This design was run with modified .lib files in place of the original ASAP7 PDK's. Gate delays, capacitances and power were changed (see the excerpt below), so these are not the results of the original ASAP7. The PDK's .lef, .gds and wire RC files are unchanged.

[src/rtl/hdr_weight_accum.sv]
// Per-pixel HDR merge front end: accumulates hat-weighted exposures, launches the Q24.8 divider, streams radiance.
// Optional HDR_ZERO_FALLBACK_EN: an all-zero-weight pixel outputs its last sample as Q24.8 instead of 0.
module hdr_weight_accum #(
    parameter int unsigned NUM_EXP = 3,
    parameter int unsigned X_W     = 16
) (
    input  logic           clk,
    input  logic           rst,
    input  logic           pix_valid,
    output logic           pix_ready,
    input  logic [7:0]     pix_z,
    input  logic [X_W-1:0] pix_x,
    output logic [31:0]    div_a,
    output logic [31:0]    div_b,
    output logic           div_valid,
    input  logic [31:0]    div_q,
    input  logic           div_ready,
    input  logic           div_ovf,
    output logic           hdr_valid,
    input  logic           hdr_ready,
    output logic [31:0]    hdr_data,
    output logic           hdr_zero
);
    localparam int unsigned W_W   = 7;
    localparam int unsigned P_W   = X_W + W_W;
    localparam int unsigned S_W   = ((P_W > 32) ? P_W : 32) + 1;
    localparam int unsigned CNT_W = (NUM_EXP > 1) ? $clog2(NUM_EXP) : 1;
    localparam int unsigned DEN_W = 16;

    typedef enum logic [1:0] {ACCUM, DIV_START, DIV_WAIT, DONE} state_t;

    state_t           state, state_nxt;
    logic [CNT_W-1:0] cnt, cnt_nxt;
    logic [31:0]      num, num_nxt;
    logic [DEN_W-1:0] den, den_nxt;
    logic [31:0]      div_a_nxt, div_b_nxt, hdr_data_nxt;
    logic             hdr_zero_nxt;

    logic [W_W-1:0]   weight;
    logic [P_W-1:0]   prod;
    logic [S_W-1:0]   num_sum;
    logic [31:0]      num_acc;
    logic [DEN_W-1:0] den_acc;
    logic             xfer, first, last;

    // Hat weight and accumulate; the first sample of a pixel loads instead of adding.
    always_comb begin
        weight  = pix_z[7] ? W_W'(8'd255 - pix_z) : W_W'(pix_z);
        prod    = P_W'(weight) * P_W'(pix_x);
        xfer    = pix_valid && (state == ACCUM);
        first   = (cnt == '0);
        last    = (cnt == CNT_W'(NUM_EXP - 1));
        num_sum = (first ? S_W'(0) : S_W'(num)) + S_W'(prod);
        num_acc = (|num_sum[S_W-1:32]) ? '1 : num_sum[31:0];
        den_acc = (first ? DEN_W'(0) : den) + DEN_W'(weight);
    end

    // Next-state and registered-output values.
    always_comb begin
        state_nxt    = state;
        cnt_nxt      = cnt;
        num_nxt      = num;
        den_nxt      = den;
        div_a_nxt    = div_a;
        div_b_nxt    = div_b;
        hdr_data_nxt = hdr_data;
        hdr_zero_nxt = hdr_zero;
        unique case (state)
            ACCUM: begin
                if (xfer) begin
                    num_nxt = num_acc;
                    den_nxt = den_acc;
                    cnt_nxt = last ? '0 : cnt + CNT_W'(1);
                    if (last) begin
                        if (den_acc != '0) begin
                            state_nxt = DIV_START;
                            div_a_nxt = num_acc;
                            div_b_nxt = 32'(den_acc);
                        end else begin
                            state_nxt    = DONE;
                            hdr_zero_nxt = 1'b1;
`ifdef HDR_ZERO_FALLBACK_EN
                            hdr_data_nxt = 32'({pix_x, 8'h00});
`else
                            hdr_data_nxt = '0;
`endif
                        end
                    end
                end
            end
            DIV_START: state_nxt = DIV_WAIT;
            DIV_WAIT: begin
                if (div_ready) begin
                    state_nxt    = DONE;
                    hdr_zero_nxt = 1'b0;
                    hdr_data_nxt = div_ovf ? '1 : div_q;
                end
            end
            DONE: begin
                if (hdr_ready) state_nxt = ACCUM;
            end
            default: state_nxt = ACCUM;
        endcase
    end

    // State and output registers; handshake flags decode the upcoming state.
    always_ff @(posedge clk) begin
        if (rst) begin
            state     <= ACCUM;
            cnt       <= '0;
            num       <= '0;
            den       <= '0;
            div_a     <= '0;
            div_b     <= '0;
            hdr_data  <= '0;
            hdr_zero  <= 1'b0;
            pix_ready <= 1'b1;
            div_valid <= 1'b0;
            hdr_valid <= 1'b0;
        end else begin
            state     <= state_nxt;
            cnt       <= cnt_nxt;
            num       <= num_nxt;
            den       <= den_nxt;
            div_a     <= div_a_nxt;
            div_b     <= div_b_nxt;
            hdr_data  <= hdr_data_nxt;
            hdr_zero  <= hdr_zero_nxt;
            pix_ready <= (state_nxt == ACCUM);
            div_valid <= (state_nxt == DIV_START);
            hdr_valid <= (state_nxt == DONE);
        end
    end
endmodule

[config.mk]
export PLATFORM = asap7
export DESIGN_NAME = hdr_weight_accum
export DESIGN_NICKNAME = d
export VERILOG_FILES = /design/src/rtl/hdr_weight_accum.sv
export SDC_FILE = /design/constraint.sdc
export NUM_CORES = 1
export LEC_CHECK = 0
export BC_NLDM_LIB_FILES = /design/modified/asap7sc7p5t_AO_RVT_FF_nldm_211120.lib /design/modified/asap7sc7p5t_INVBUF_RVT_FF_nldm_220122.lib /design/modified/asap7sc7p5t_OA_RVT_FF_nldm_211120.lib /design/modified/asap7sc7p5t_SIMPLE_RVT_FF_nldm_211120.lib /design/modified/asap7sc7p5t_SEQ_RVT_FF_nldm_220123.lib
export BUFFER_PORTS_ARGS = -buffer_cell BUFx3_ASAP7_75t_R
export CAP_MARGIN = 20
export CORE_MARGIN = 2.5
export CORE_UTILIZATION = 54
export CORNER = BC
export CTS_CLUSTER_DIAMETER = 8
export DETAILED_ROUTE_END_ITERATION = 10
export GPL_TIMING_DRIVEN = 0
export PLACE_DENSITY = 0.79
export SYNTH_ARGS = -nofsm -noshare
export SYNTH_HDL_FRONTEND = slang
export SYNTH_SLANG_ARGS = --single-unit
[constraint.sdc]
# times in ps, capacitances in fF
create_clock -name clk -period 418 [get_ports clk]
set_input_delay 62.7 -clock clk [delete_from_list [all_inputs] [get_ports clk]]
set_output_delay 62.7 -clock clk [all_outputs]
set_load 0.5 [all_outputs]
[asap7_excerpts/config.mk]
# Excerpt of asap7/config.mk
# A value set with ?= is a default, which the design's own settings replace.
export DONT_USE_CELLS          = *x1p*_ASAP7* *xp*_ASAP7*
export DONT_USE_CELLS          += SDF* ICG*
export PLACE_DENSITY ?= 0.60
export MIN_ROUTING_LAYER       ?= M2
export MIN_CLK_ROUTING_LAYER   ?= M4
export MAX_ROUTING_LAYER       ?= M7
[asap7_excerpts/tech.lef]
# Excerpt of asap7/lef/asap7_tech_1x_201209.lef
LAYER M2
  TYPE ROUTING ;
  DIRECTION HORIZONTAL ;
  WIDTH 0.018 ;
  PITCH 0.045 0.036 ;
END M2
LAYER M3
  TYPE ROUTING ;
  DIRECTION VERTICAL ;
  PITCH 0.036 ;
  WIDTH 0.018 ;
END M3
LAYER M4
  TYPE ROUTING ;
  DIRECTION HORIZONTAL ;
  PITCH 0.048 ;
  WIDTH 0.024 ;
END M4
LAYER M5
  TYPE ROUTING ;
  DIRECTION VERTICAL ;
  PITCH 0.048 ;
  WIDTH 0.024 ;
END M5
LAYER M6
  TYPE ROUTING ;
  DIRECTION HORIZONTAL ;
  PITCH 0.064 ;
  WIDTH 0.032 ;
END M6
LAYER M7
  TYPE ROUTING ;
  DIRECTION VERTICAL ;
  PITCH 0.064 ;
  WIDTH 0.032 ;
  TYPE ROUTING ;
  DIRECTION VERTICAL ;
END M7
# Excerpt of asap7/lef/asap7sc7p5t_28_R_1x_220121a.lef
SITE asap7sc7p5t
  CLASS CORE ;
  SIZE 0.054 BY 0.270 ;
END asap7sc7p5t
[asap7_excerpts/setRC.tcl]
# Excerpt of asap7/setRC.tcl
# kohm/um and fF/um, for estimates until the routed wires are extracted.
set_layer_rc -layer M2 -resistance 4.62311E-02 -capacitance 1.84542E-01
set_layer_rc -layer M3 -resistance 3.63251E-02 -capacitance 1.53955E-01
set_layer_rc -layer M4 -resistance 2.03083E-02 -capacitance 1.89434E-01
set_layer_rc -layer M5 -resistance 1.93005E-02 -capacitance 1.71593E-01
set_layer_rc -layer M6 -resistance 1.18619E-02 -capacitance 1.76146E-01
set_layer_rc -layer M7 -resistance 1.25311E-02 -capacitance 1.47030E-01
set_wire_rc -signal -resistance 3.23151E-02 -capacitance 1.73323E-01
set_wire_rc -clock -resistance 5.13971E-02 -capacitance 1.44549E-01
[asap7_excerpts/modified/cells.lib]
/* modified .lib: these are not the original PDK's values */
/* Excerpt of the modified library that the flow read. Cells: for some kinds of gate, the type with
   the most total area after synthesis of run 1. It also covers part of the worst setup path after
   layout of run 1. Delay tables are given for some arcs of that path, cut to the rows and columns
   near its slews and loads. Further tables are examples, with their first few index points only.
   Units and nominal conditions, the same in each file, are given once. Other cells, attributes and
   tables are omitted. */
/* /design/modified/asap7sc7p5t_AO_RVT_FF_nldm_211120.lib (modified) */
library (asap7sc7p5t_AO_RVT_FF_nldm_211120) {
  delay_model : table_lookup;
  capacitive_load_unit (1,ff);
  leakage_power_unit : "1pW";
  time_unit : "1ps";
  voltage_unit : "1V";
  nom_voltage : 0.77;
  lu_table_template (delay_template_7x7_x1) {
    variable_1 : input_net_transition;
    variable_2 : total_output_net_capacitance;
  }
  cell (AO21x1_ASAP7_75t_R) {
    area : 0.08748;
    leakage_power () {
      value : 54.9501;
    }
    pin (Y) {
      direction : output;
      function : "(A1 * A2) + (B)";
      max_capacitance : 46.08;
      timing () {
        related_pin : "A2";
        timing_sense : positive_unate;
        timing_type : combinational;
        cell_fall (delay_template_7x7_x1) {
          index_1 ("5, 10, 20");
          index_2 ("0.72, 1.44, 2.88");
          values ( \
            "10.2756, 11.9252, 14.7936", \
            "11.32, 12.9634, 15.8227", \
            "13.2931, 14.9595, 17.8431" \
          );
        }
      }
    }
    pin (A1) {
      direction : input;
      capacitance : 0.545607;
      rise_capacitance : 0.545607;
      fall_capacitance : 0.538205;
    }
    pin (A2) {
      direction : input;
      capacitance : 0.558072;
      rise_capacitance : 0.558072;
      fall_capacitance : 0.557921;
    }
    pin (B) {
      direction : input;
      capacitance : 0.558327;
      rise_capacitance : 0.5516;
      fall_capacitance : 0.558327;
    }
  }
}
/* /design/modified/asap7sc7p5t_INVBUF_RVT_FF_nldm_220122.lib (modified) */
library (asap7sc7p5t_INVBUF_RVT_FF_nldm_211120) {
  lu_table_template (delay_template_7x7_x1) {
    variable_1 : input_net_transition;
    variable_2 : total_output_net_capacitance;
  }
  cell (BUFx12f_ASAP7_75t_R) {
    area : 0.26244;
    pin (Y) {
      direction : output;
      function : "A";
      max_capacitance : 368.64;
      timing () {
        related_pin : "A";
        timing_sense : positive_unate;
        timing_type : combinational;
        cell_fall (delay_template_7x7_x1) {
          index_1 ("5, 10, 20");
          index_2 ("5.76, 11.52, 23.04");
          values ( \
            "7.84128, 8.9593, 10.8246", \
            "8.86707, 9.98592, 11.8654", \
            "10.7934, 11.9209, 13.8115" \
          );
        }
      }
    }
    pin (A) {
      direction : input;
      capacitance : 2.00335;
      rise_capacitance : 2.00335;
      fall_capacitance : 1.99962;
    }
  }
  cell (BUFx2_ASAP7_75t_R) {
    area : 0.0729;
    leakage_power () {
      value : 46.0987;
    }
    pin (Y) {
      direction : output;
      function : "A";
      max_capacitance : 92.16;
    }
    pin (A) {
      direction : input;
      capacitance : 0.444322;
      rise_capacitance : 0.444322;
      fall_capacitance : 0.444064;
    }
  }
  cell (INVx1_ASAP7_75t_R) {
    area : 0.04374;
    leakage_power () {
      value : 21.8529;
    }
    pin (Y) {
      direction : output;
      function : "!A";
      max_capacitance : 46.08;
      timing () {
        related_pin : "A";
        timing_sense : negative_unate;
        timing_type : combinational;
        cell_rise (delay_template_7x7_x1) {
          index_1 ("5, 10, 20, 40");
          index_2 ("1.44, 2.88");
          values ( \
            "6.03971, 9.29781", \
            "7.45655, 10.7", \
            "9.82141, 13.6632", \
            "13.0783, 18.2246" \
          );
        }
      }
    }
    pin (A) {
      direction : input;
      capacitance : 0.670042;
      rise_capacitance : 0.670004;
      fall_capacitance : 0.670042;
    }
  }
}
/* /design/modified/asap7sc7p5t_OA_RVT_FF_nldm_211120.lib (modified) */
library (asap7sc7p5t_OA_RVT_FF_nldm_211120) {
  lu_table_template (delay_template_7x7_x1) {
    variable_1 : input_net_transition;
    variable_2 : total_output_net_capacitance;
  }
  cell (OA211x2_ASAP7_75t_R) {
    area : 0.11664;
    leakage_power () {
      value : 56.0337;
    }
    pin (Y) {
      direction : output;
      function : "(A1 * B * C) + (A2 * B * C)";
      max_capacitance : 92.16;
    }
    pin (A1) {
      direction : input;
      capacitance : 0.487049;
      rise_capacitance : 0.482975;
      fall_capacitance : 0.487049;
    }
    pin (A2) {
      direction : input;
      capacitance : 0.513377;
      rise_capacitance : 0.51306;
      fall_capacitance : 0.513377;
    }
    pin (B) {
      direction : input;
      capacitance : 0.393315;
      rise_capacitance : 0.393315;
      fall_capacitance : 0.387262;
    }
    pin (C) {
      direction : input;
      capacitance : 0.402535;
      rise_capacitance : 0.402535;
      fall_capacitance : 0.395228;
    }
  }
  cell (OA31x2_ASAP7_75t_R) {
    area : 0.2187;
    pin (Y) {
      direction : output;
      function : "(A1 * B1) + (A2 * B1) + (A3 * B1)";
      max_capacitance : 92.16;
      timing () {
        related_pin : "A3";
        timing_sense : positive_unate;
        timing_type : combinational;
        cell_rise (delay_template_7x7_x1) {
          index_1 ("5, 10, 20");
          index_2 ("1.44, 2.88");
          values ( \
            "18.043, 20.7485", \
            "19.2466, 21.8962", \
            "22.0095, 24.6445" \
          );
        }
      }
    }
    pin (A1) {
      direction : input;
      capacitance : 0.879173;
      rise_capacitance : 0.862858;
      fall_capacitance : 0.879173;
    }
    pin (A2) {
      direction : input;
      capacitance : 0.883049;
      rise_capacitance : 0.868729;
      fall_capacitance : 0.883049;
    }
    pin (A3) {
      direction : input;
      capacitance : 1.04282;
      rise_capacitance : 1.04282;
      fall_capacitance : 1.04139;
    }
    pin (B1) {
      direction : input;
      capacitance : 0.500548;
      rise_capacitance : 0.500548;
      fall_capacitance : 0.493776;
    }
  }
}
/* /design/modified/asap7sc7p5t_SIMPLE_RVT_FF_nldm_211120.lib (modified) */
library (asap7sc7p5t_SIMPLE_RVT_FF_nldm_250407) {
  lu_table_template (delay_template_7x7) {
    variable_1 : input_net_transition;
    variable_2 : total_output_net_capacitance;
  }
  power_lut_template (power_template_7x7) {
    variable_1 : input_transition_time;
    variable_2 : total_output_net_capacitance;
  }
  cell (AND2x2_ASAP7_75t_R) {
    area : 0.08748;
    cell_leakage_power : 89.5617;
    leakage_power () {
      value : 89.5617;
    }
    pin (Y) {
      direction : output;
      function : "(A * B)";
      max_capacitance : 92.16;
      internal_power () {
        related_pin : "B";
        rise_power (power_template_7x7) {
          index_1 ("5, 10, 20");
          index_2 ("1.44, 2.88");
          values ( \
            "0.692969, 0.71611", \
            "0.68249, 0.702718", \
            "0.669304, 0.681815" \
          );
        }
      }
    }
    pin (A) {
      direction : input;
      capacitance : 0.63339;
      rise_capacitance : 0.63339;
      fall_capacitance : 0.620744;
    }
    pin (B) {
      direction : input;
      capacitance : 0.646252;
      rise_capacitance : 0.645276;
      fall_capacitance : 0.646252;
    }
  }
  cell (AND2x4_ASAP7_75t_R) {
    area : 0.1458;
    pin (Y) {
      direction : output;
      function : "(A * B)";
      max_capacitance : 184.32;
      timing () {
        related_pin : "B";
        timing_sense : positive_unate;
        timing_type : combinational;
        cell_rise (delay_template_7x7) {
          index_1 ("5, 10");
          index_2 ("2.88, 5.76, 11.52");
          values ( \
            "7.44608, 8.76896, 11.0563", \
            "8.21834, 9.53915, 11.8264" \
          );
        }
      }
    }
    pin (A) {
      direction : input;
      capacitance : 1.26368;
      rise_capacitance : 1.26368;
      fall_capacitance : 1.23836;
    }
    pin (B) {
      direction : input;
      capacitance : 1.21778;
      rise_capacitance : 1.21561;
      fall_capacitance : 1.21778;
    }
  }
  cell (FAx1_ASAP7_75t_R) {
    area : 0.20412;
    cell_leakage_power : 74.1693;
    leakage_power () {
      value : 74.1693;
    }
    pin (CON) {
      direction : output;
      function : "(!A * !B) + (!A * !CI) + (!B * !CI)";
      max_capacitance : 46.08;
      internal_power () {
        related_pin : "CI";
        rise_power (power_template_7x7) {
          index_1 ("5, 10, 20");
          index_2 ("0.72, 1.44");
          values ( \
            "0.772401, 0.77772", \
            "0.761034, 0.769376", \
            "0.743148, 0.755315" \
          );
        }
      }
    }
    pin (SN) {
      direction : output;
      function : "(A * B * !CI) + (A * !B * CI) + (!A * B * CI) + (!A * !B * !CI)";
      max_capacitance : 46.08;
      timing () {
        related_pin : "B";
        timing_sense : non_unate;
        timing_type : combinational;
        cell_fall (delay_template_7x7) {
          index_1 ("5, 10, 20");
          index_2 ("0.72, 1.44");
          values ( \
            "17.7237, 23.9412", \
            "18.6251, 24.8745", \
            "20.599, 26.8777" \
          );
        }
      }
    }
    pin (A) {
      direction : input;
      capacitance : 1.77765;
      rise_capacitance : 1.77765;
      fall_capacitance : 1.77602;
    }
    pin (B) {
      direction : input;
      capacitance : 1.95052;
      rise_capacitance : 1.94768;
      fall_capacitance : 1.95052;
    }
    pin (CI) {
      direction : input;
      capacitance : 1.43662;
      rise_capacitance : 1.43466;
      fall_capacitance : 1.43662;
    }
  }
  cell (NAND2x1_ASAP7_75t_R) {
    area : 0.08748;
    cell_leakage_power : 43.8137;
    leakage_power () {
      value : 43.8137;
    }
    pin (Y) {
      direction : output;
      function : "(!A) + (!B)";
      max_capacitance : 46.08;
      timing () {
        related_pin : "A";
        timing_sense : negative_unate;
        timing_type : combinational;
        cell_rise (delay_template_7x7) {
          index_1 ("5, 10, 20");
          index_2 ("0.72, 1.44");
          values ( \
            "5.42846, 6.83004", \
            "6.57579, 7.98574", \
            "8.60601, 10.2836" \
          );
        }
      }
    }
    pin (A) {
      direction : input;
      capacitance : 0.917133;
      rise_capacitance : 0.917133;
      fall_capacitance : 0.888513;
    }
    pin (B) {
      direction : input;
      capacitance : 0.918467;
      rise_capacitance : 0.917099;
      fall_capacitance : 0.918467;
    }
  }
  cell (NOR2x1_ASAP7_75t_R) {
    area : 0.08748;
    cell_leakage_power : 32.111;
    leakage_power () {
      value : 32.111;
    }
    pin (Y) {
      direction : output;
      function : "(!A * !B)";
      max_capacitance : 46.08;
      timing () {
        related_pin : "A";
        timing_sense : negative_unate;
        timing_type : combinational;
        cell_rise (delay_template_7x7) {
          index_1 ("5, 10");
          index_2 ("0.72, 1.44, 2.88");
          values ( \
            "3.70679, 4.73882, 6.75734", \
            "4.37261, 5.43758, 7.4662" \
          );
        }
      }
    }
    pin (A) {
      direction : input;
      capacitance : 0.81708;
      rise_capacitance : 0.789563;
      fall_capacitance : 0.81708;
    }
    pin (B) {
      direction : input;
      capacitance : 0.828143;
      rise_capacitance : 0.828143;
      fall_capacitance : 0.826673;
    }
  }
  cell (OR2x2_ASAP7_75t_R) {
    area : 0.08748;
    cell_leakage_power : 87.5752;
    leakage_power () {
      value : 87.5752;
    }
    pin (Y) {
      direction : output;
      function : "(A) + (B)";
      max_capacitance : 92.16;
    }
    pin (A) {
      direction : input;
      capacitance : 0.516707;
      rise_capacitance : 0.50536;
      fall_capacitance : 0.516707;
    }
    pin (B) {
      direction : input;
      capacitance : 0.514838;
      rise_capacitance : 0.514838;
      fall_capacitance : 0.514324;
    }
  }
  cell (OR5x1_ASAP7_75t_R) {
    area : 0.11664;
    pin (Y) {
      direction : output;
      function : "(A) + (B) + (C) + (D) + (E)";
      max_capacitance : 46.08;
      timing () {
        related_pin : "A";
        timing_sense : positive_unate;
        timing_type : combinational;
        cell_fall (delay_template_7x7) {
          index_1 ("10, 20");
          index_2 ("1.44, 2.88");
          values ( \
            "25.2317, 29.7128", \
            "27.4146, 31.8861" \
          );
        }
      }
    }
    pin (A) {
      direction : input;
      capacitance : 0.510606;
      rise_capacitance : 0.510606;
      fall_capacitance : 0.508892;
    }
    pin (B) {
      direction : input;
      capacitance : 0.47023;
      rise_capacitance : 0.459976;
      fall_capacitance : 0.47023;
    }
    pin (C) {
      direction : input;
      capacitance : 0.468427;
      rise_capacitance : 0.457674;
      fall_capacitance : 0.468427;
    }
    pin (D) {
      direction : input;
      capacitance : 0.468792;
      rise_capacitance : 0.457205;
      fall_capacitance : 0.468792;
    }
    pin (E) {
      direction : input;
      capacitance : 0.505484;
      rise_capacitance : 0.493159;
      fall_capacitance : 0.505484;
    }
  }
  cell (TIELOx1_ASAP7_75t_R) {
    area : 0.04374;
    cell_leakage_power : 1.1918;
    leakage_power () {
      value : 1.1918;
    }
    pin (L) {
      direction : output;
      function : "0";
    }
  }
  cell (XNOR2x2_ASAP7_75t_R) {
    area : 0.16038;
    cell_leakage_power : 100.337;
    leakage_power () {
      value : 100.337;
    }
    pin (Y) {
      direction : output;
      function : "(A * B) + (!A * !B)";
      max_capacitance : 92.16;
    }
    pin (A) {
      direction : input;
      capacitance : 0.930726;
      rise_capacitance : 0.925214;
      fall_capacitance : 0.930726;
    }
    pin (B) {
      direction : input;
      capacitance : 0.872332;
      rise_capacitance : 0.872332;
      fall_capacitance : 0.789667;
    }
  }
  cell (XOR2x2_ASAP7_75t_R) {
    area : 0.16038;
    pin (Y) {
      direction : output;
      function : "(A * !B) + (!A * B)";
      max_capacitance : 92.16;
      timing () {
        related_pin : "A";
        timing_sense : non_unate;
        timing_type : combinational;
        cell_rise (delay_template_7x7) {
          index_1 ("5, 10, 20");
          index_2 ("1.44, 2.88");
          values ( \
            "16.4296, 18.2684", \
            "17.4733, 19.315", \
            "19.2883, 21.1315" \
          );
        }
      }
    }
    pin (A) {
      direction : input;
      capacitance : 0.85641;
      rise_capacitance : 0.790098;
      fall_capacitance : 0.85641;
    }
    pin (B) {
      direction : input;
      capacitance : 0.930296;
      rise_capacitance : 0.930296;
      fall_capacitance : 0.924672;
    }
  }
}
/* /design/modified/asap7sc7p5t_SEQ_RVT_FF_nldm_220123.lib (modified) */
library (asap7sc7p5t_SEQ_RVT_FF_nldm_220123) {
  lu_table_template (delay_template_7x7) {
    variable_1 : input_net_transition;
    variable_2 : total_output_net_capacitance;
  }
  power_lut_template (passive_power_template_7x1) {
    variable_1 : input_transition_time;
  }
  cell (DFFHQNx1_ASAP7_75t_R) {
    area : 0.2916;
    leakage_power () {
      value : 78.363;
    }
    pin (QN) {
      direction : output;
      function : "IQN";
      max_capacitance : 46.08;
      timing () {
        related_pin : "CLK";
        timing_sense : non_unate;
        timing_type : rising_edge;
        cell_rise (delay_template_7x7) {
          index_1 ("5, 10, 20");
          index_2 ("0.72, 1.44");
          values ( \
            "28.0166, 30.7815", \
            "29.3221, 32.054", \
            "31.4501, 34.2167" \
          );
        }
      }
    }
    pin (CLK) {
      direction : input;
      capacitance : 0.412388;
      rise_capacitance : 0.408785;
      fall_capacitance : 0.412388;
      internal_power () {
        when : "(!D * !QN)";
        fall_power (passive_power_template_7x1) {
          index_1 ("5, 10, 20");
          values ( \
            "0.905123, 0.897817, 0.891314" \
          );
        }
      }
    }
    pin (D) {
      direction : input;
      capacitance : 0.490866;
      rise_capacitance : 0.490866;
      fall_capacitance : 0.489212;
    }
    ff (IQN,IQNN) {
      clocked_on : "CLK";
      next_state : "!D";
    }
  }
}
(results with the modified .lib)
=== Word-level counts from Yosys, hierarchy flattened ===
Index checks and enable logic that the tools add are counted.

* Bits in registers: 136
* Latch bits: 0
* Memory bits (writable): 0
* ROM bits: 0
* Output and inout port bits: 100
* Memories kept: 0

* Add/sub/neg operators: 4
* Multiply operators: 1
* Div/mod/pow operators: 0
* Order comparisons: 0
* Equality and inequality tests: 10
* Shift-type cells: 0
* Multiplexer cells: 22
* Bitwise gates (word level): 0
* Reductions and logical operators: 9

{| class="wikitable"
|+ Operator list
! cell !! count
|-
| 32-bit two-way mux || 7
|-
| 32-bit case mux with 2 select lines || 1
|-
| 32-bit by 23-bit adder with 33-bit output || 1
|-
| 7-bit by 16-bit multiplier with 23-bit output || 1
|-
| 16-bit by 7-bit adder with 16-bit output || 1
|-
| 16-bit two-way mux || 1
|-
| 16-bit nonzero test || 1
|-
| 2-bit two-way mux || 6
|-
| 2-bit == test, second input constant || 4
|-
| 2-bit != test, second input constant || 4
|-
| 2-bit case mux with 4 select lines || 1
|-
| 7-bit two-way mux || 1
|-
| 7-bit subtractor, first input constant || 1
|-
| 2-bit logical NOT || 3
|-
| 5-bit AND reduction || 1
|-
| 2-bit by 1-bit == test with 1-bit output, second input constant || 2
|-
| 1-bit two-way mux || 4
|-
| 4-bit AND reduction || 1
|-
| 2-bit by 1-bit adder with 2-bit output, second input constant || 1
|-
| 1-bit case mux with 2 select lines || 1
|-
| 2-bit AND reduction || 1
|-
| 2-bit nonzero test || 1
|-
| 1-bit logical AND || 1
|}

=== Logic depth before layout (Yosys ltp) ===
Gate-level depths: netlist of run 1.

* Depth after elaboration: 9
* Depth in mapped cells: 22
* Mapped depth without buffers: 19

=== Worst setup path before layout of run 1 ===
No wires, ideal clock.

* Kind: input to register
* From: input port pix_z[7]
* To: register div_a[24]
* Setup time: 12.5 ps
* Arrival: 448.5 ps
* Data required time: 405.5 ps
* Setup slack: -43.0 ps
* Cell stages on the path: 21
* Path through: BUFx2 > XOR2x2 > BUFx2 > BUFx2 > AND2x2 > FAx1 > INVx1 > FAx1 > INVx1 > FAx1 > INVx1 > FAx1 > OA22x2 > OR3x1 > OA211x2 > AO21x1 > OA211x2 > OR5x1 > OA211x2 > XNOR2x1 > OA31x2

* Word-level cells in the longest chain between the ends: 4
* Elaborated cells on any way between the ends: 7
* Those cells by class: add/sub (2); mul (1); mux (2); reduce/logical (2)

{| class="wikitable"
|+ RTL lines
! item !! RTL line !! text
|-
| from (decl) || 11 || <nowiki>input logic [7:0] pix_z,</nowiki>
|-
| 7-bit two-way mux * || 48 || <nowiki>weight = pix_z[7] ? W_W'(8'd255 - pix_z) : W_W'(pix_z);</nowiki>
|-
| 7-bit by 16-bit multiplier with 23-bit output / 16-bit by 7-bit adder with 16-bit output (equally long branches) || 49, 55 ||
|-
| 32-bit by 23-bit adder with 33-bit output / 16-bit nonzero test (equally long branches) || 53, 75 ||
|-
| 32-bit two-way mux / 4-bit AND reduction (equally long branches) || -- ||
|-
| to (signal assigned) || 125 || <nowiki>div_a <= div_a_nxt;</nowiki>
|-
| to (decl) || 13 || <nowiki>output logic [31:0] div_a,</nowiki>
|}

Mark *: on every way between the ends. The rest lies on a longest branch, timed or not.
A chain may end at the register's enable or synchronous reset.

=== Final worst setup path of run 1 ===
* From: input port pix_z[7]
* To: register num[24]

* Word-level cells in the longest chain between the ends: 4

{| class="wikitable"
|+ RTL lines
! item !! RTL line !! text
|-
| 7-bit two-way mux || 48 ||
|-
| 7-bit by 16-bit multiplier with 23-bit output || 49 || <nowiki>prod = P_W'(weight) * P_W'(pix_x);</nowiki>
|-
| 32-bit by 23-bit adder with 33-bit output || 53 || <nowiki>num_sum = (first ? S_W'(0) : S_W'(num)) + S_W'(prod);</nowiki>
|-
| 32-bit two-way mux || 54 || <nowiki>num_acc = (|num_sum[S_W-1:32]) ? '1 : num_sum[31:0];</nowiki>
|-
| to (signal assigned) || 123 || <nowiki>num <= num_nxt;</nowiki>
|-
| to (decl) || 34 || <nowiki>logic [31:0] num, num_nxt;</nowiki>
|}

Every way passes these cells.

=== Use of the excerpt's cells after synthesis of run 1 ===
{| class="wikitable"
|+ Cells by type
! cell !! count !! area of all instances (um^2)
|-
| DFFHQNx1 || 136 || 39.658
|-
| FAx1 || 92 || 18.779
|-
| AND2x2 || 135 || 11.810
|-
| INVx1 || 244 || 10.673
|-
| OA211x2 || 81 || 9.448
|-
| XNOR2x2 || 53 || 8.500
|-
| BUFx2 || 114 || 8.311
|-
| AO21x1 || 81 || 7.086
|-
| XOR2x2 || 40 || 6.415
|-
| NAND2x1 || 55 || 4.811
|-
| NOR2x1 || 43 || 3.762
|-
| OR2x2 || 41 || 3.587
|-
| OA31x2 || 9 || 1.968
|-
| OR5x1 || 6 || 0.700
|-
| AND2x4 || 1 || 0.146
|-
| TIELOx1 || 1 || 0.044
|-
| types not in the excerpt (27) || 301 || 33.928
|-
| total || 1433 || 169.624
|}

=== Slew, load and delay along the final worst setup path of run 1 ===
Loads are pin plus wire capacitance. Wire resistance can move a delay away from a plain table lookup.

* Kind: input to register
* Arrival at the input port: 62.7 ps

{| class="wikitable"
|+ Arc by arc
! cell !! pins !! transitions !! input wire delay (ps) !! input slew (ps) !! fanout !! output load (fF) !! arc delay (ps)
|-
| BUFx12f || A -> Y || fall -> fall || 0.3 || 1.0 || 4 || 4.77 || 6.7
|-
| BUFx12f || A -> Y || fall -> fall || 0.4 || 4.0 || 8 || 8.00 || 7.7
|-
| XOR2x2 || A -> Y || fall -> rise || 0.7 || 5.6 || 3 || 2.67 || 17.9
|-
| BUFx6f || A -> Y || rise -> rise || 0.5 || 9.2 || 8 || 8.82 || 8.9
|-
| BUFx12f || A -> Y || rise -> rise || 3.8 || 14.3 || 5 || 4.42 || 8.8
|-
| AND2x4 || B -> Y || rise -> rise || 0.5 || 4.3 || 1 || 2.03 || 6.9
|-
| FAx1 || B -> SN || rise -> fall || 0.1 || 3.8 || 1 || 0.79 || 18.1
|-
| INVx1 || A -> Y || fall -> rise || 0.1 || 13.8 || 1 || 2.01 || 9.7
|-
| FAx1 || B -> SN || rise -> fall || 0.1 || 13.2 || 1 || 0.84 || 20.2
|-
| INVx1 || A -> Y || fall -> rise || 0.1 || 14.4 || 1 || 2.03 || 9.8
|-
| FAx1 || B -> SN || rise -> fall || 0.2 || 13.5 || 1 || 0.78 || 19.8
|-
| INVx1 || A -> Y || fall -> rise || 0.1 || 13.9 || 1 || 1.87 || 9.3
|-
| FAx1 || A -> SN || rise -> fall || 0.1 || 12.6 || 2 || 1.38 || 25.2
|-
| OA22x2 || B2 -> Y || fall -> fall || 0.1 || 21.5 || 2 || 1.34 || 23.1
|-
| OR3x1 || B -> Y || fall -> fall || 0.1 || 8.4 || 1 || 0.50 || 16.6
|-
| OA211x2 || C -> Y || fall -> fall || 0.0 || 6.3 || 3 || 2.15 || 28.3
|-
| AO21x1 || A2 -> Y || fall -> fall || 0.2 || 12.9 || 1 || 0.54 || 11.5
|-
| OA211x2 || C -> Y || fall -> fall || 0.0 || 4.7 || 2 || 1.75 || 27.1
|-
| OR5x1 || A -> Y || fall -> fall || 0.2 || 11.7 || 3 || 2.55 || 28.9
|-
| OA211x2 || C -> Y || fall -> fall || 0.3 || 18.8 || 1 || 1.76 || 31.5
|-
| XNOR2x1 || A -> Y || fall -> rise || 0.2 || 11.8 || 2 || 2.62 || 10.1
|-
| OA31x2 || A3 -> Y || rise -> rise || 0.3 || 15.1 || 1 || 0.61 || 19.1
|}

* Arrival: 436.5 ps
* Data required time: 441.4 ps
* Setup slack: 5.0 ps

(results with the modified .lib)
==> key figures, run 1 <==
Run status
  • Run status: completed

Detailed routing
  • Routed WL per cell: 2.38 um
  • Total Routed Length: 4240 um
  • Routed via count: 13100
  • Via count normalized by instance count: 7.37
  • Antenna viol nets, final: 0
  • Remaining DRCs: 0
  • Number of iterations in the first detailed-routing pass: 4
  • Iteration-0 DRC count of the detailed router: 320

Timing
  • Worst relative slew slack: 81.2%
  • Final period util: 98.8%
  • Slew Limit Fails: 0
  • Number of hold-slack violations in the final timing report: 0
  • RSZ-0062 raised after global routing: yes
  • Measured slew at the worst slew-check pin: 60.2 ps
  • Setup violators final: 0
  • Final setup TNS: 0 ps
  • Final clock skew: 3.31 ps
  • Fin crit period: 413 ps
  • Max Clock Freq: 2420 MHz

Clock network
  • Clock latency of the later-clocked register in the worst-skew pair: 36 ps
  • Clock tree from TritonCTS: built
  • Number of buffers created by CTS: 17
  • Clk Tree Root Cell: BUFx4
  • Maximum count of clock buffers along a single path: 2
  • CTS clk-pin slew, worst paths: 6 ps
  • CTS HTree Levels: 4
  • Hold bufs inserted after CTS: 0
  • TritonCTS sink count: 136

Global route
  • GRT Overall Usage: 9.71%
  • Vias in the first global route: 11900
  • First-pass GRT wire length: 6410 um
  • GRT Residual Overflow: 0
  • Pin count of the biggest net entering global routing: 20

Critical path
  • Arrival time reported for the critical path endpoint: 436 ps
  • Crit path depth: 22
  • Critical Path, Cell by Cell: BUFx12f > BUFx12f > XOR2x2 > BUFx6f > BUFx12f > AND2x4 > FAx1 > INVx1 > FAx1 > INVx1 > FAx1 > INVx1 > FAx1 > OA22x2 > OR3x1 > OA211x2 > AO21x1 > OA211x2 > OR5x1 > OA211x2 > XNOR2x1 > OA31x2
  • Category of the worst setup path launch point: primary input
  • Cell family with the largest share of critical-path delay: compound AO/OA/AOI/OAI gates
  • Cell count of the worst reg-to-reg path: 21
  • CP Capture Type: flop
  • Delay of the slowest cell on the worst path: 31 ps
  • Worst setup startpoint: pix_z[7]
  • Largest fanout of any net on the critical path: 8
  • Critical path data required time: 441 ps
  • CP most frequent cell: FAx1
  • Slowest stage cell, crit path: OA211x2
  • Worst Path Buf+Inv: 7
  • Startpoint of the worst register-to-register path: cnt[0]$_SDFFE_PP0P_
  • Setup Crit Path Kind: in -> reg

Min path
  • Hold_sp: num[27]$_SDFFE_PP0P_
  • Min-Delay Path Class: reg -> reg
  • Worst hold path cell count: 1

Job
  • Max-cap viol count: 0

Synth
  • Most common cell in the netlist: INVx1
  • Seq/Total Area, Yosys: 23.4%
  • Cells after Synth: 1433
  • Cell Area, Synth: 170 sq um
  • Distinct cell type count after synthesis: 43
  • Synthesized area per cell: 0.118 sq um
  • FF+latch count, synth: 136
  • Most frequent cells after synthesis: INVx1 (244), DFFHQNx1 (136), AND2x2 (135)
  • Count of warnings emitted by yosys: 1
  • Most used DFF post-synth: DFFHQNx1
  • Async set or reset register ratio after synthesis: 0%
  • Top cell type's share of synthesized area: 23.4%
  • Cell accounting for the most synthesized area: DFFHQNx1
  • Cell types with the largest area share after synthesis: DFFHQNx1 (23%), FAx1 (11%), AND2x2 (7.0%)

Finish
  • Post-synthesis to final-layout area growth: 16.0%
  • Antenna diodes: 0
  • Final instance area: 197 sq um
  • Nets@finish: 1792
  • Count of non-filler cells in the finished layout: 1779
  • Fraction of layout cells with a size suffix above 1: 48.6%
  • Post-Route Utilization: 64.5%

Power
  • Highest ir drop seen on vdd: 8.12 mV
  • Power per Cell Area: 20500 nW/um^2
  • Leakage power summed over all cells: 89.2 nW

Placed design
  • Placed cell areas: 186 sq um
  • Post-detail-place hpwl: 3390 um
  • DP Cell Count: 1706
  • Number of port buffers: 130
  • Weighted congestion at the end of routability-driven global placement: 0.588

Floorplan
  • Standard-cell rows: 64
  • Vert. Die Dim: 22.7 um
  • Boundary Pins: 162
  • Width of the chip: 22.7 um
  • Die area: 516 sq um
  • Placeable core area: 305 sq um
  • Initial core utilization: 55.6%
state kept, by name (all words and copies together), names as in the netlist, 2 cells and up:
signal,flops
hdr_data,32
div_a,32
cnt,2
div_b,16
den,16
num,32
state,2
cell families (layout without fill, tap and decap cells):
kind of cell | count (synthesis) | in the layout | synth area share, %
adders and majority gates | 111 | 111 | 12.5
and+or+nand+nor | 380 | 380 | 20.2
xor gates and xnor gates | 94 | 94 | 8.90
buffers and inverters | 361 | 564 | 11.4
other | 1 | 16 | 0.0258
DFF | 136 | 136 | 23.4
AOI/OAI and AO/OA | 350 | 350 | 23.6
worst reg2reg max path: cells and delay by family (launching register included):
kind	cells	stage delay [ps]
AO/OA/AOI/OAI	5	118
adder cells (fa/ha/maj)	3	57
buffers and inverters	7	95
AND/OR/NAND/NOR	4	69
XOR/XNOR	2	29
flip-flops	1	28
per-layer routing:
metal | wire [um] | vias to the layer above | global-route usage [%]
M1 | - | 4824 | -
M2 | 1560 | 7202 | 22.6
M3 | 2010 | 981 | 19.6
M4 | 549 | 106 | 2.84
M5 | 115 | 0 | 1.90
M6 | 0 | 0 | 0
M7 | 0 | - | 0
cells in the final DEF, fill, tap and decap left out, drive strengths merged, types with 6 or more instances in the layout:
cell	instances
AO221	7
AOI211	6
AOI221	8
AND2	136
OR5	6
OA211	81
AND4	7
BUF	314
NAND2	55
DFFHQN	136
AOI21	39
OR4	10
OR2	41
XOR2	40
OR3	25
XNOR2	54
OA21	90
FA	92
AO21	81
OA22	6
OA31	9
NOR2	43
INV	250
MAJ	19
AND3	50
TIELO	16
final cells by class:
cell class	instances	area, sq um
repair buffers	173	15.3
clock inverters	6	0.408
plain buffers	115	9.58
flip-flops and latches	136	39.7
fillers	1625	108
multi-input cells	935	111
clock buffers	26	6.02
well taps	128	3.73
tie cells	16	0.700
inverters	244	10.7
through the flow:
stage	total power [mW]	setup slack, ps	hold WS (ps)
detailed placement	3.21	-63.8	31.5
CTS	3.99	4.29	32.3
finish	4.04	4.96	32.3
global route	4.15	-4.23	33.9
global placement	3.19	-61.0	32.0
floorplan	2.97	-16.6	30.0
final timing paths:
| path | to | slack (ps) |
|---|---|---|
| worst max register to register | num[24]$_SDFFE_PP0P_ | 11 |
| worst min register to register | num[27]$_SDFFE_PP0P_ | 32 |
| worst min-delay path | num[27]$_SDFFE_PP0P_ | 32 |
| worst max-delay path | num[24]$_SDFFE_PP0P_ | 5 |
where the power goes:
group	total [mW]	leakage (nW)	internal (mW)	switching, mW
clock network	0.672	3.27	0.491	0.180
logic	2.64	74.4	1.55	1.09
registers	0.734	11.5	0.707	0.0269
timing repair:
item,in CTS,in global routing
resized for setup,2,9
setup buffers,18,24
pin swaps,17,25
setup endpoints to repair,62,55
cloned,0,1
No activity file was read; power rests on OpenSTA's default activity.
==> run 2: changes to the inputs <==
- MAX_ROUTING_LAYER: unset -> M5
- clock period: 418 -> 360 ps (I/O delays scaled with it)
(results with the modified .lib)
==> key figures, run 2 (same netlist as run 1, synthesis figures left out) <==
Critical path
  • Largest fanout of any net on the critical path: 6 (-2)
  • Arrival time reported for the critical path endpoint: 418 ps (-18 ps)
  • Startpoint of the worst register-to-register path: cnt[0]$_SDFFE_PP0P_
  • End of the worst register-to-register path: num[24]$_SDFFE_PP0P_
  • Category of the worst setup path launch point: primary input
  • Setup Crit Path Kind: in -> reg
  • Cell count of the worst reg-to-reg path: 21 (unchanged)
  • FF-to-FF setup slack: -31 ps (-42 ps)
  • CP Capture Type: flop
  • Critical path data required time: 384 ps (-58 ps)

Placed design
  • Post-detail-place hpwl: 3370 um (-0.54%)
  • Worst setup slack before clock tree synthesis: -110 ps (-46.2 ps)
  • Weighted congestion at the end of routability-driven global placement: 0.659 (+12%)
  • Number of port buffers: 130 (unchanged)

Detailed routing
  • Via count normalized by instance count: 7.34 (-0.38%)
  • Routed via count: 13500 (+3.0%)
  • Routed WL per cell: 2.38 um (about the same)
  • Total Routed Length: 4390 um (+3.4%)
  • Number of iterations in the first detailed-routing pass: 4 (unchanged)
  • Iteration-0 DRC count of the detailed router: 335 (+4.7%)
  • Antenna viol nets, final: 0 (unchanged)
  • Remaining DRCs: 0 (unchanged)

Run status
  • Failing checks: setup timing
  • Run status: finished with violations

Min path
  • Hold_sp: num[27]$_SDFFE_PP0P_
  • Min-Delay Path Class: reg -> reg
  • Hold Path Sink: num[27]$_SDFFE_PP0P_
  • Worst hold path cell count: 1 (unchanged)

Timing
  • Setup violators final: 104 (+104)
  • Number of hold-slack violations in the final timing report: 0 (unchanged)
  • Final period util: 110%
  • Slew Limit Fails: 0 (unchanged)
  • Worst Hold Slack: 32.6 ps (+0.336 ps)
  • Fin crit period: 394 ps
  • Measured slew at the worst slew-check pin: 57.3 ps (-2.86 ps)
  • Worst relative slew slack: 82.1% (+0.89 points)
  • RSZ-0062 raised after global routing: yes
  • Max Clock Freq: 2540 MHz
  • Final setup slack of the worst path: -34.4 ps (-39.4 ps)
  • Final clock skew: 3.24 ps (-0.0725 ps)

Finish
  • Nets@finish: 1852 (+3.3%)
  • Fraction of layout cells with a size suffix above 1: 50.7% (+2.0 points)
  • Largest registers: div_a: 32 flops, hdr_data: 32 flops, num: 32 flops
  • Antenna diodes: 0 (unchanged)
  • Filler cell count in the final layout: 1553 (-4.4%)
  • Commonest non-fill, non-tap cell in the layout: INVx1
  • Leading cell types in the layout, fill and taps excluded: INVx1 (244), BUFx3 (232), DFFHQNx1 (136), AND2x2 (129), FAx1 (92)
  • Post-synthesis to final-layout area growth: 19.4%

Clock network
  • CTS HTree Levels: 4 (unchanged)
  • Clock latency of the later-clocked register in the worst-skew pair: 37 ps (about the same)
  • Number of buffers created by CTS: 17 (unchanged)
  • Maximum count of clock buffers along a single path: 2 (unchanged)
  • Clk Tree Root Cell: BUFx4
  • CTS clk-pin slew, worst paths: 6 ps (about the same)
  • TritonCTS sink count: 136 (unchanged)
  • Clock tree from TritonCTS: built

Floorplan
  • Standard-cell rows: 64 (unchanged)
  • Width of the chip: 22.7 um (unchanged)
  • Initial core utilization: 55.6% (unchanged)
  • Boundary Pins: 162 (unchanged)
  • Die area: 516 sq um (unchanged)
  • Placeable core area: 305 sq um (unchanged)
  • Vert. Die Dim: 22.7 um (unchanged)

Power
  • Power per Cell Area: 23500 nW/um^2 (+14%)
  • Highest ir drop seen on vdd: 9.47 mV (+17%)
  • Post-layout total power: 4.76 mW (+18%)
  • Leakage power summed over all cells: 93.3 nW (+4.7%)

Global route
  • GRT Residual Overflow: 0 (unchanged)
  • Pin count of the biggest net entering global routing: 17 (-15%)
  • GRT Overall Usage: 13.0% (+3.2 points)
  • Vias in the first global route: 12000 (+0.89%)
  • First-pass GRT wire length: 6530 um (+1.9%)

Job
  • Max-cap viol count: 0 (unchanged)
## run 2: layout make-up
type	instances	area (sq um)	share of cell area [%]
buffer	117	10.6	5.21
clock buffer	24	4.46	2.20
clock inverter	8	0.642	0.317
inverter	244	10.7	5.27
multi-input combinational	936	111	55.0
sequential	136	39.7	19.6
tap	128	3.73	1.84
tie	16	0.700	0.345
timing repair buffer	230	20.8	10.3
## run 2: critical path, cell delays in order
cell and delay (ps):
BUFx12f 7, BUFx12f 8, XOR2x2 17, BUFx6f 8, BUFx12f 9, AND2x2 8, FAx1 19, INVx1 9
FAx1 20, INVx1 9, FAx1 20, INVx1 9, FAx1 24, OA22x2 22, OR3x1 16, OA211x2 27
AO21x1 11, OA211x2 25, OR5x1 29, OA211x2 30, XNOR2x1 10, OA31x2 19
## run 2: power breakdown
part           leakage [nW]  internal (mW)  switching (mW)  total, mW
clock network          2.50          0.411           0.209      0.619
registers              11.5          0.821          0.0316      0.852
logic                  79.3           1.99            1.30       3.29
total                  93.3           3.22            1.54       4.76
## run 2: through the flow
step | TNS, ps | area [sq um] | utilization [%] | instances
6_report | -2008 | 203 | 66.4 | 1839
5_1_grt | -2994 | 203 | 66.4 | 1839
4_1_cts | -1786 | 198 | 64.8 | 1792
3_5_place_dp | -8515 | 187 | 61.3 | 1706
3_3_place_gp | -8459 | 187 | 61.3 | 1706
2_1_floorplan | -3954 | 172 | - | 1448
## run 2: how the worst max path moves through the flow
stage / startpoint / to / slack (ps) / depth (start not counted)
2_1_floorplan: pix_z[7] / num[24]$_SDFFE_PP0P_ / -66 / 21
3_3_place_gp: pix_z[7] / div_a[12]$_SDFFE_PP0P_ / -110 / 22
3_5_place_dp: pix_z[7] / div_a[12]$_SDFFE_PP0P_ / -110 / 21
4_1_cts: pix_z[7] / num[24]$_SDFFE_PP0P_ / -35 / 22
5_1_grt: pix_z[7] / num[24]$_SDFFE_PP0P_ / -47 / 24
6_report: pix_z[7] / num[24]$_SDFFE_PP0P_ / -34 / 22
## run 2: per-layer routing
layer  global-route usage [%]  wire length (um)  up-vias
M3                       20.2              2110     1059
M7                          -                 0        -
M5                       2.11               115        0
M6                          -                 0        0
M2                       23.1              1570     7377
M1                          -                 -     4944
M4                       2.70               589      124
## run 2: repair_timing
action	CTS	global route
endpoints found under the setup margin	105	110
cloned	0	4
setup buffers	54	45
hold buffers	0	0
pin swaps	40	47
resized for setup	22	21
==> run 3: changes to the inputs <==
- ABC_AREA: unset -> 1
- CORE_UTILIZATION: 54 -> 55
- PLACE_DENSITY: 0.79 -> 0.81
- SKIP_CTS_REPAIR_TIMING: unset -> 1
(results with the modified .lib)
==> key figures, run 3 <==
Run status
  • Run status: completed

Detailed routing
  • Antenna viol nets, final: 0 (unchanged)
  • Routed WL per cell: 1.94 um (-19%)
  • Iteration-0 DRC count of the detailed router: 227 (-32%)
  • Via count normalized by instance count: 6.38 (-13%)
  • Remaining DRCs: 0 (unchanged)
  • Total Routed Length: 3930 um (-10%)
  • Routed via count: 13000 (-4.0%)
  • Number of iterations in the first detailed-routing pass: 4 (unchanged)

Clock network
  • Clk Tree Root Cell: BUFx4
  • CTS HTree Levels: 4 (unchanged)
  • Clock latency of the later-clocked register in the worst-skew pair: 36 ps (about the same)
  • TritonCTS sink count: 136 (unchanged)
  • Maximum count of clock buffers along a single path: 2 (unchanged)
  • Number of buffers created by CTS: 17 (unchanged)
  • Clock tree from TritonCTS: built
  • CTS clk-pin slew, worst paths: 7 ps (about the same)

Synth
  • Cells after Synth: 1710 (+19%)
  • Distinct cell type count after synthesis: 34 (-21%)
  • Top cell type's share of synthesized area: 20.8% (-2.6 points)
  • Combinational family with the most area after synthesis: simple AND/OR/NAND/NOR gates
  • Count of warnings emitted by yosys: 1 (unchanged)
  • Cell types with the largest area share after synthesis: DFFHQNx1 (21%), NOR2x1 (16%), NOR3x1 (10%)
  • Synthesized area per cell: 0.112 sq um (-5.7%)
  • Most common cell in the netlist: INVx1
  • Xor-xnor portion of the synthesized cell area: 5.65% (-3.2 points)
  • Seq/Total Area, Yosys: 20.8% (-2.6 points)
  • Most frequent cells after synthesis: INVx1 (369), NOR2x1 (353), AND2x2 (162)
  • Area share of and/or/nand/nor cells after synthesis: 41.7% (+21 points)
  • Fraction of the mapped netlist area in compound gates: 9.39% (-14 points)
  • Cell accounting for the most synthesized area: DFFHQNx1
  • Async set or reset register ratio after synthesis: 0% (unchanged)
  • Most used DFF post-synth: DFFHQNx1
  • FF+latch count, synth: 136 (unchanged)
  • Synthesized-area fraction occupied by adder cells: 9.84% (-2.7 points)
  • Cell Area, Synth: 191 sq um (+12%)

Finish
  • Post-synthesis to final-layout area growth: 11.6%
  • Flip-flop and latch area: 39.7 sq um (unchanged)
  • Filler cell count in the final layout: 1816 (+17%)
  • Fraction of layout cells with a size suffix above 1: 31.5% (-19 points)
  • Nets@finish: 2037 (+10%)
  • Antenna diodes: 0 (unchanged)
  • Post-Route Utilization: 62.4% (-4.0 points)
  • Area used by multi-input combinational logic: 127 sq um (+14%)
  • Commonest non-fill, non-tap cell in the layout: INVx1
  • Leading cell types in the layout, fill and taps excluded: INVx1 (369), NOR2x1 (350), AND2x2 (162), BUFx3 (154), DFFHQNx1 (136)
  • Largest registers: div_a: 32 flops, hdr_data: 32 flops, num: 32 flops

Floorplan
  • Standard-cell rows: 68 (+6.3%)
  • Die area: 558 sq um (+8.1%)
  • Width of the chip: 23.6 um (+4.0%)
  • Boundary Pins: 162 (unchanged)
  • Placeable core area: 341 sq um (+12%)
  • Vert. Die Dim: 23.6 um (+4.0%)
  • Initial core utilization: 55.9% (+0.36 points)

Timing
  • Final setup TNS: 0 ps (+2008 ps)
  • Final setup slack of the worst path: 12.5 ps (+47.0 ps)
  • Max Clock Freq: 2880 MHz (+14%)
  • Worst Hold Slack: 33.6 ps (+0.955 ps)
  • Final clock skew: 3.57 ps (+0.337 ps)
  • Slew Limit Fails: 0 (unchanged)
  • Worst relative slew slack: 81.2% (-0.92 points)
  • Number of hold-slack violations in the final timing report: 0 (unchanged)
  • RSZ-0062 raised after global routing: no
  • Final period util: 96.5% (-13 points)
  • Setup violators final: 0 (-100%)
  • Measured slew at the worst slew-check pin: 60.3 ps (+2.95 ps)
  • Fin crit period: 347 ps (-47.0 ps)

Placed design
  • Number of port buffers: 129 (-0.77%)
  • Post-detail-place hpwl: 3330 um (-1.2%)
  • Weighted congestion at the end of routability-driven global placement: 0.643 (-2.4%)
  • Worst setup slack before clock tree synthesis: -30.7 ps (+79.3 ps)

Job
  • Max-cap viol count: 0 (unchanged)

Critical path
  • End of the worst register-to-register path: div_a[11]$_SDFFE_PP0P_
  • Cell count of the worst reg-to-reg path: 27 (+29%)
  • FF-to-FF setup slack: 30 ps (+61 ps)
  • Slowest stage cell, crit path: XOR2x2
  • CP most frequent cell: INVx1
  • Largest fanout of any net on the critical path: 10 (+4)
  • Category of the worst setup path launch point: primary input
  • Arrival time reported for the critical path endpoint: 376 ps (-42 ps)
  • CP Capture Type: flop
  • Startpoint of the worst register-to-register path: cnt[0]$_SDFFE_PP0P_
  • Setup Crit Path Kind: in -> reg
  • Critical path data required time: 388 ps (+5 ps)
  • Delay of the slowest cell on the worst path: 23 ps (-7 ps)

Min path
  • Worst hold path cell count: 3 (+2)
  • Hold_sp: div_b[0]$_SDFFE_PP0P_
  • Hold Path Sink: div_b[0]$_SDFFE_PP0P_
  • Min-Delay Path Class: reg -> reg

Power
  • Clock power frac: 13.5% (+0.5 points)
  • Combinational group share of total power: 66.6% (-2.5 points)
  • Switching Fraction: 37.6% (+5.3 points)
  • Power per Cell Area: 21000 nW/um^2 (-11%)
  • Highest ir drop seen on vdd: 7.78 mV (-18%)
  • Post-layout total power: 4.46 mW (-6.2%)
  • Sequential fraction of design power: 19.9% (+2.0 points)
  • Cell-internal power: 2.79 mW (-14%)
  • Leakage power summed over all cells: 90.8 nW (-2.7%)
  • Switching component of the power: 1.68 mW (+9.0%)

Global route
  • Vias in the first global route: 12300 (+2.6%)
  • First-pass GRT wire length: 6290 um (-3.6%)
  • GRT Residual Overflow: 0 (unchanged)
  • Pin count of the biggest net entering global routing: 17 (unchanged)
  • GRT Overall Usage: 11.2% (-1.7 points)
[run 3: cell types whose count changed in the layout (fill, tap and decap cells not counted), sizes merged, moves of 34 or more]
cell / change
NOR2: +331
NOR3: +120
AOI21: +34
AO21: -63
XNOR2: -35
BUF: -110
OR2: -41
INV: +128
OA211: -69
[run 3: logic make-up after synthesis]
family | after synthesis
AOI/OAI and AO/OA | 165
xor gates and xnor gates | 67
adders and majority gates | 92
buffers and inverters | 470
DFF | 136
other | 1
and+or+nand+nor | 779
[run 3: critical path: cells and delay by family]
family / cells / cell delay (ps)
buffers and inverters: 12 / 103
AND/OR/NAND/NOR: 9 / 67
XOR/XNOR: 1 / 23
AO/OA/AOI/OAI: 3 / 28
adder cells (fa/ha/maj): 4 / 84
[run 3: through the flow]
step | cells | cell area, sq um
detailed placement | 1990 | 207
global route | 2032 | 213
global placement | 1990 | 207
floorplan | 1725 | 191
finish | 2032 | 213
CTS | 2022 | 212
[run 3: how the worst max path moves through the flow]
| stage | depth (start not counted) | startpoint | to | slack (ps) |
|---|---|---|---|---|
| after detailed placement | 28 | pix_z[7] | div_a[18]$_SDFFE_PP0P_ | -31 |
| after floorplan | 27 | pix_z[7] | div_a[21]$_SDFFE_PP0P_ | 17 |
| final | 29 | pix_z[7] | div_a[11]$_SDFFE_PP0P_ | 13 |
| after global routing | 30 | pix_z[7] | div_a[11]$_SDFFE_PP0P_ | 1 |
| after CTS | 28 | cnt[1]$_SDFFE_PP0P_ | div_a[11]$_SDFFE_PP0P_ | -15 |
| after global placement | 28 | pix_z[7] | div_a[18]$_SDFFE_PP0P_ | -28 |
[run 3: per-layer routing]
| metal | GRT usage (%) | wire (um) |
|---|---|---|
| M2 | 19.8 | 1520 |
| M3 | 18.0 | 1940 |
| M4 | 1.78 | 360 |
| M5 | 1.89 | 110 |
| M6 | - | 0 |
| M7 | - | 0 |
[run 3: cell type report]
cell class / instances / area share [%]
clock inverters: 10 / 0.349
plain buffers: 95 / 3.61
inverters: 370 / 7.61
well taps: 136 / 1.86
multi-input cells: 1103 / 59.7
clock buffers: 22 / 1.99
tie cells: 16 / 0.329
flip-flops and latches: 136 / 18.6
repair buffers: 144 / 5.92
[run 3: power groups by stage]
stage / Sequential, mW / Combinational (mW) / Clock, mW
6_report: 0.887 / 2.97 / 0.603
3_3_place_gp: 0.900 / 2.84 / 0
4_1_cts: 0.888 / 2.87 / 0.608
5_1_grt: 0.890 / 3.10 / 0.626
2_1_floorplan: 0.896 / 2.62 / 0
3_5_place_dp: 0.900 / 2.87 / 0
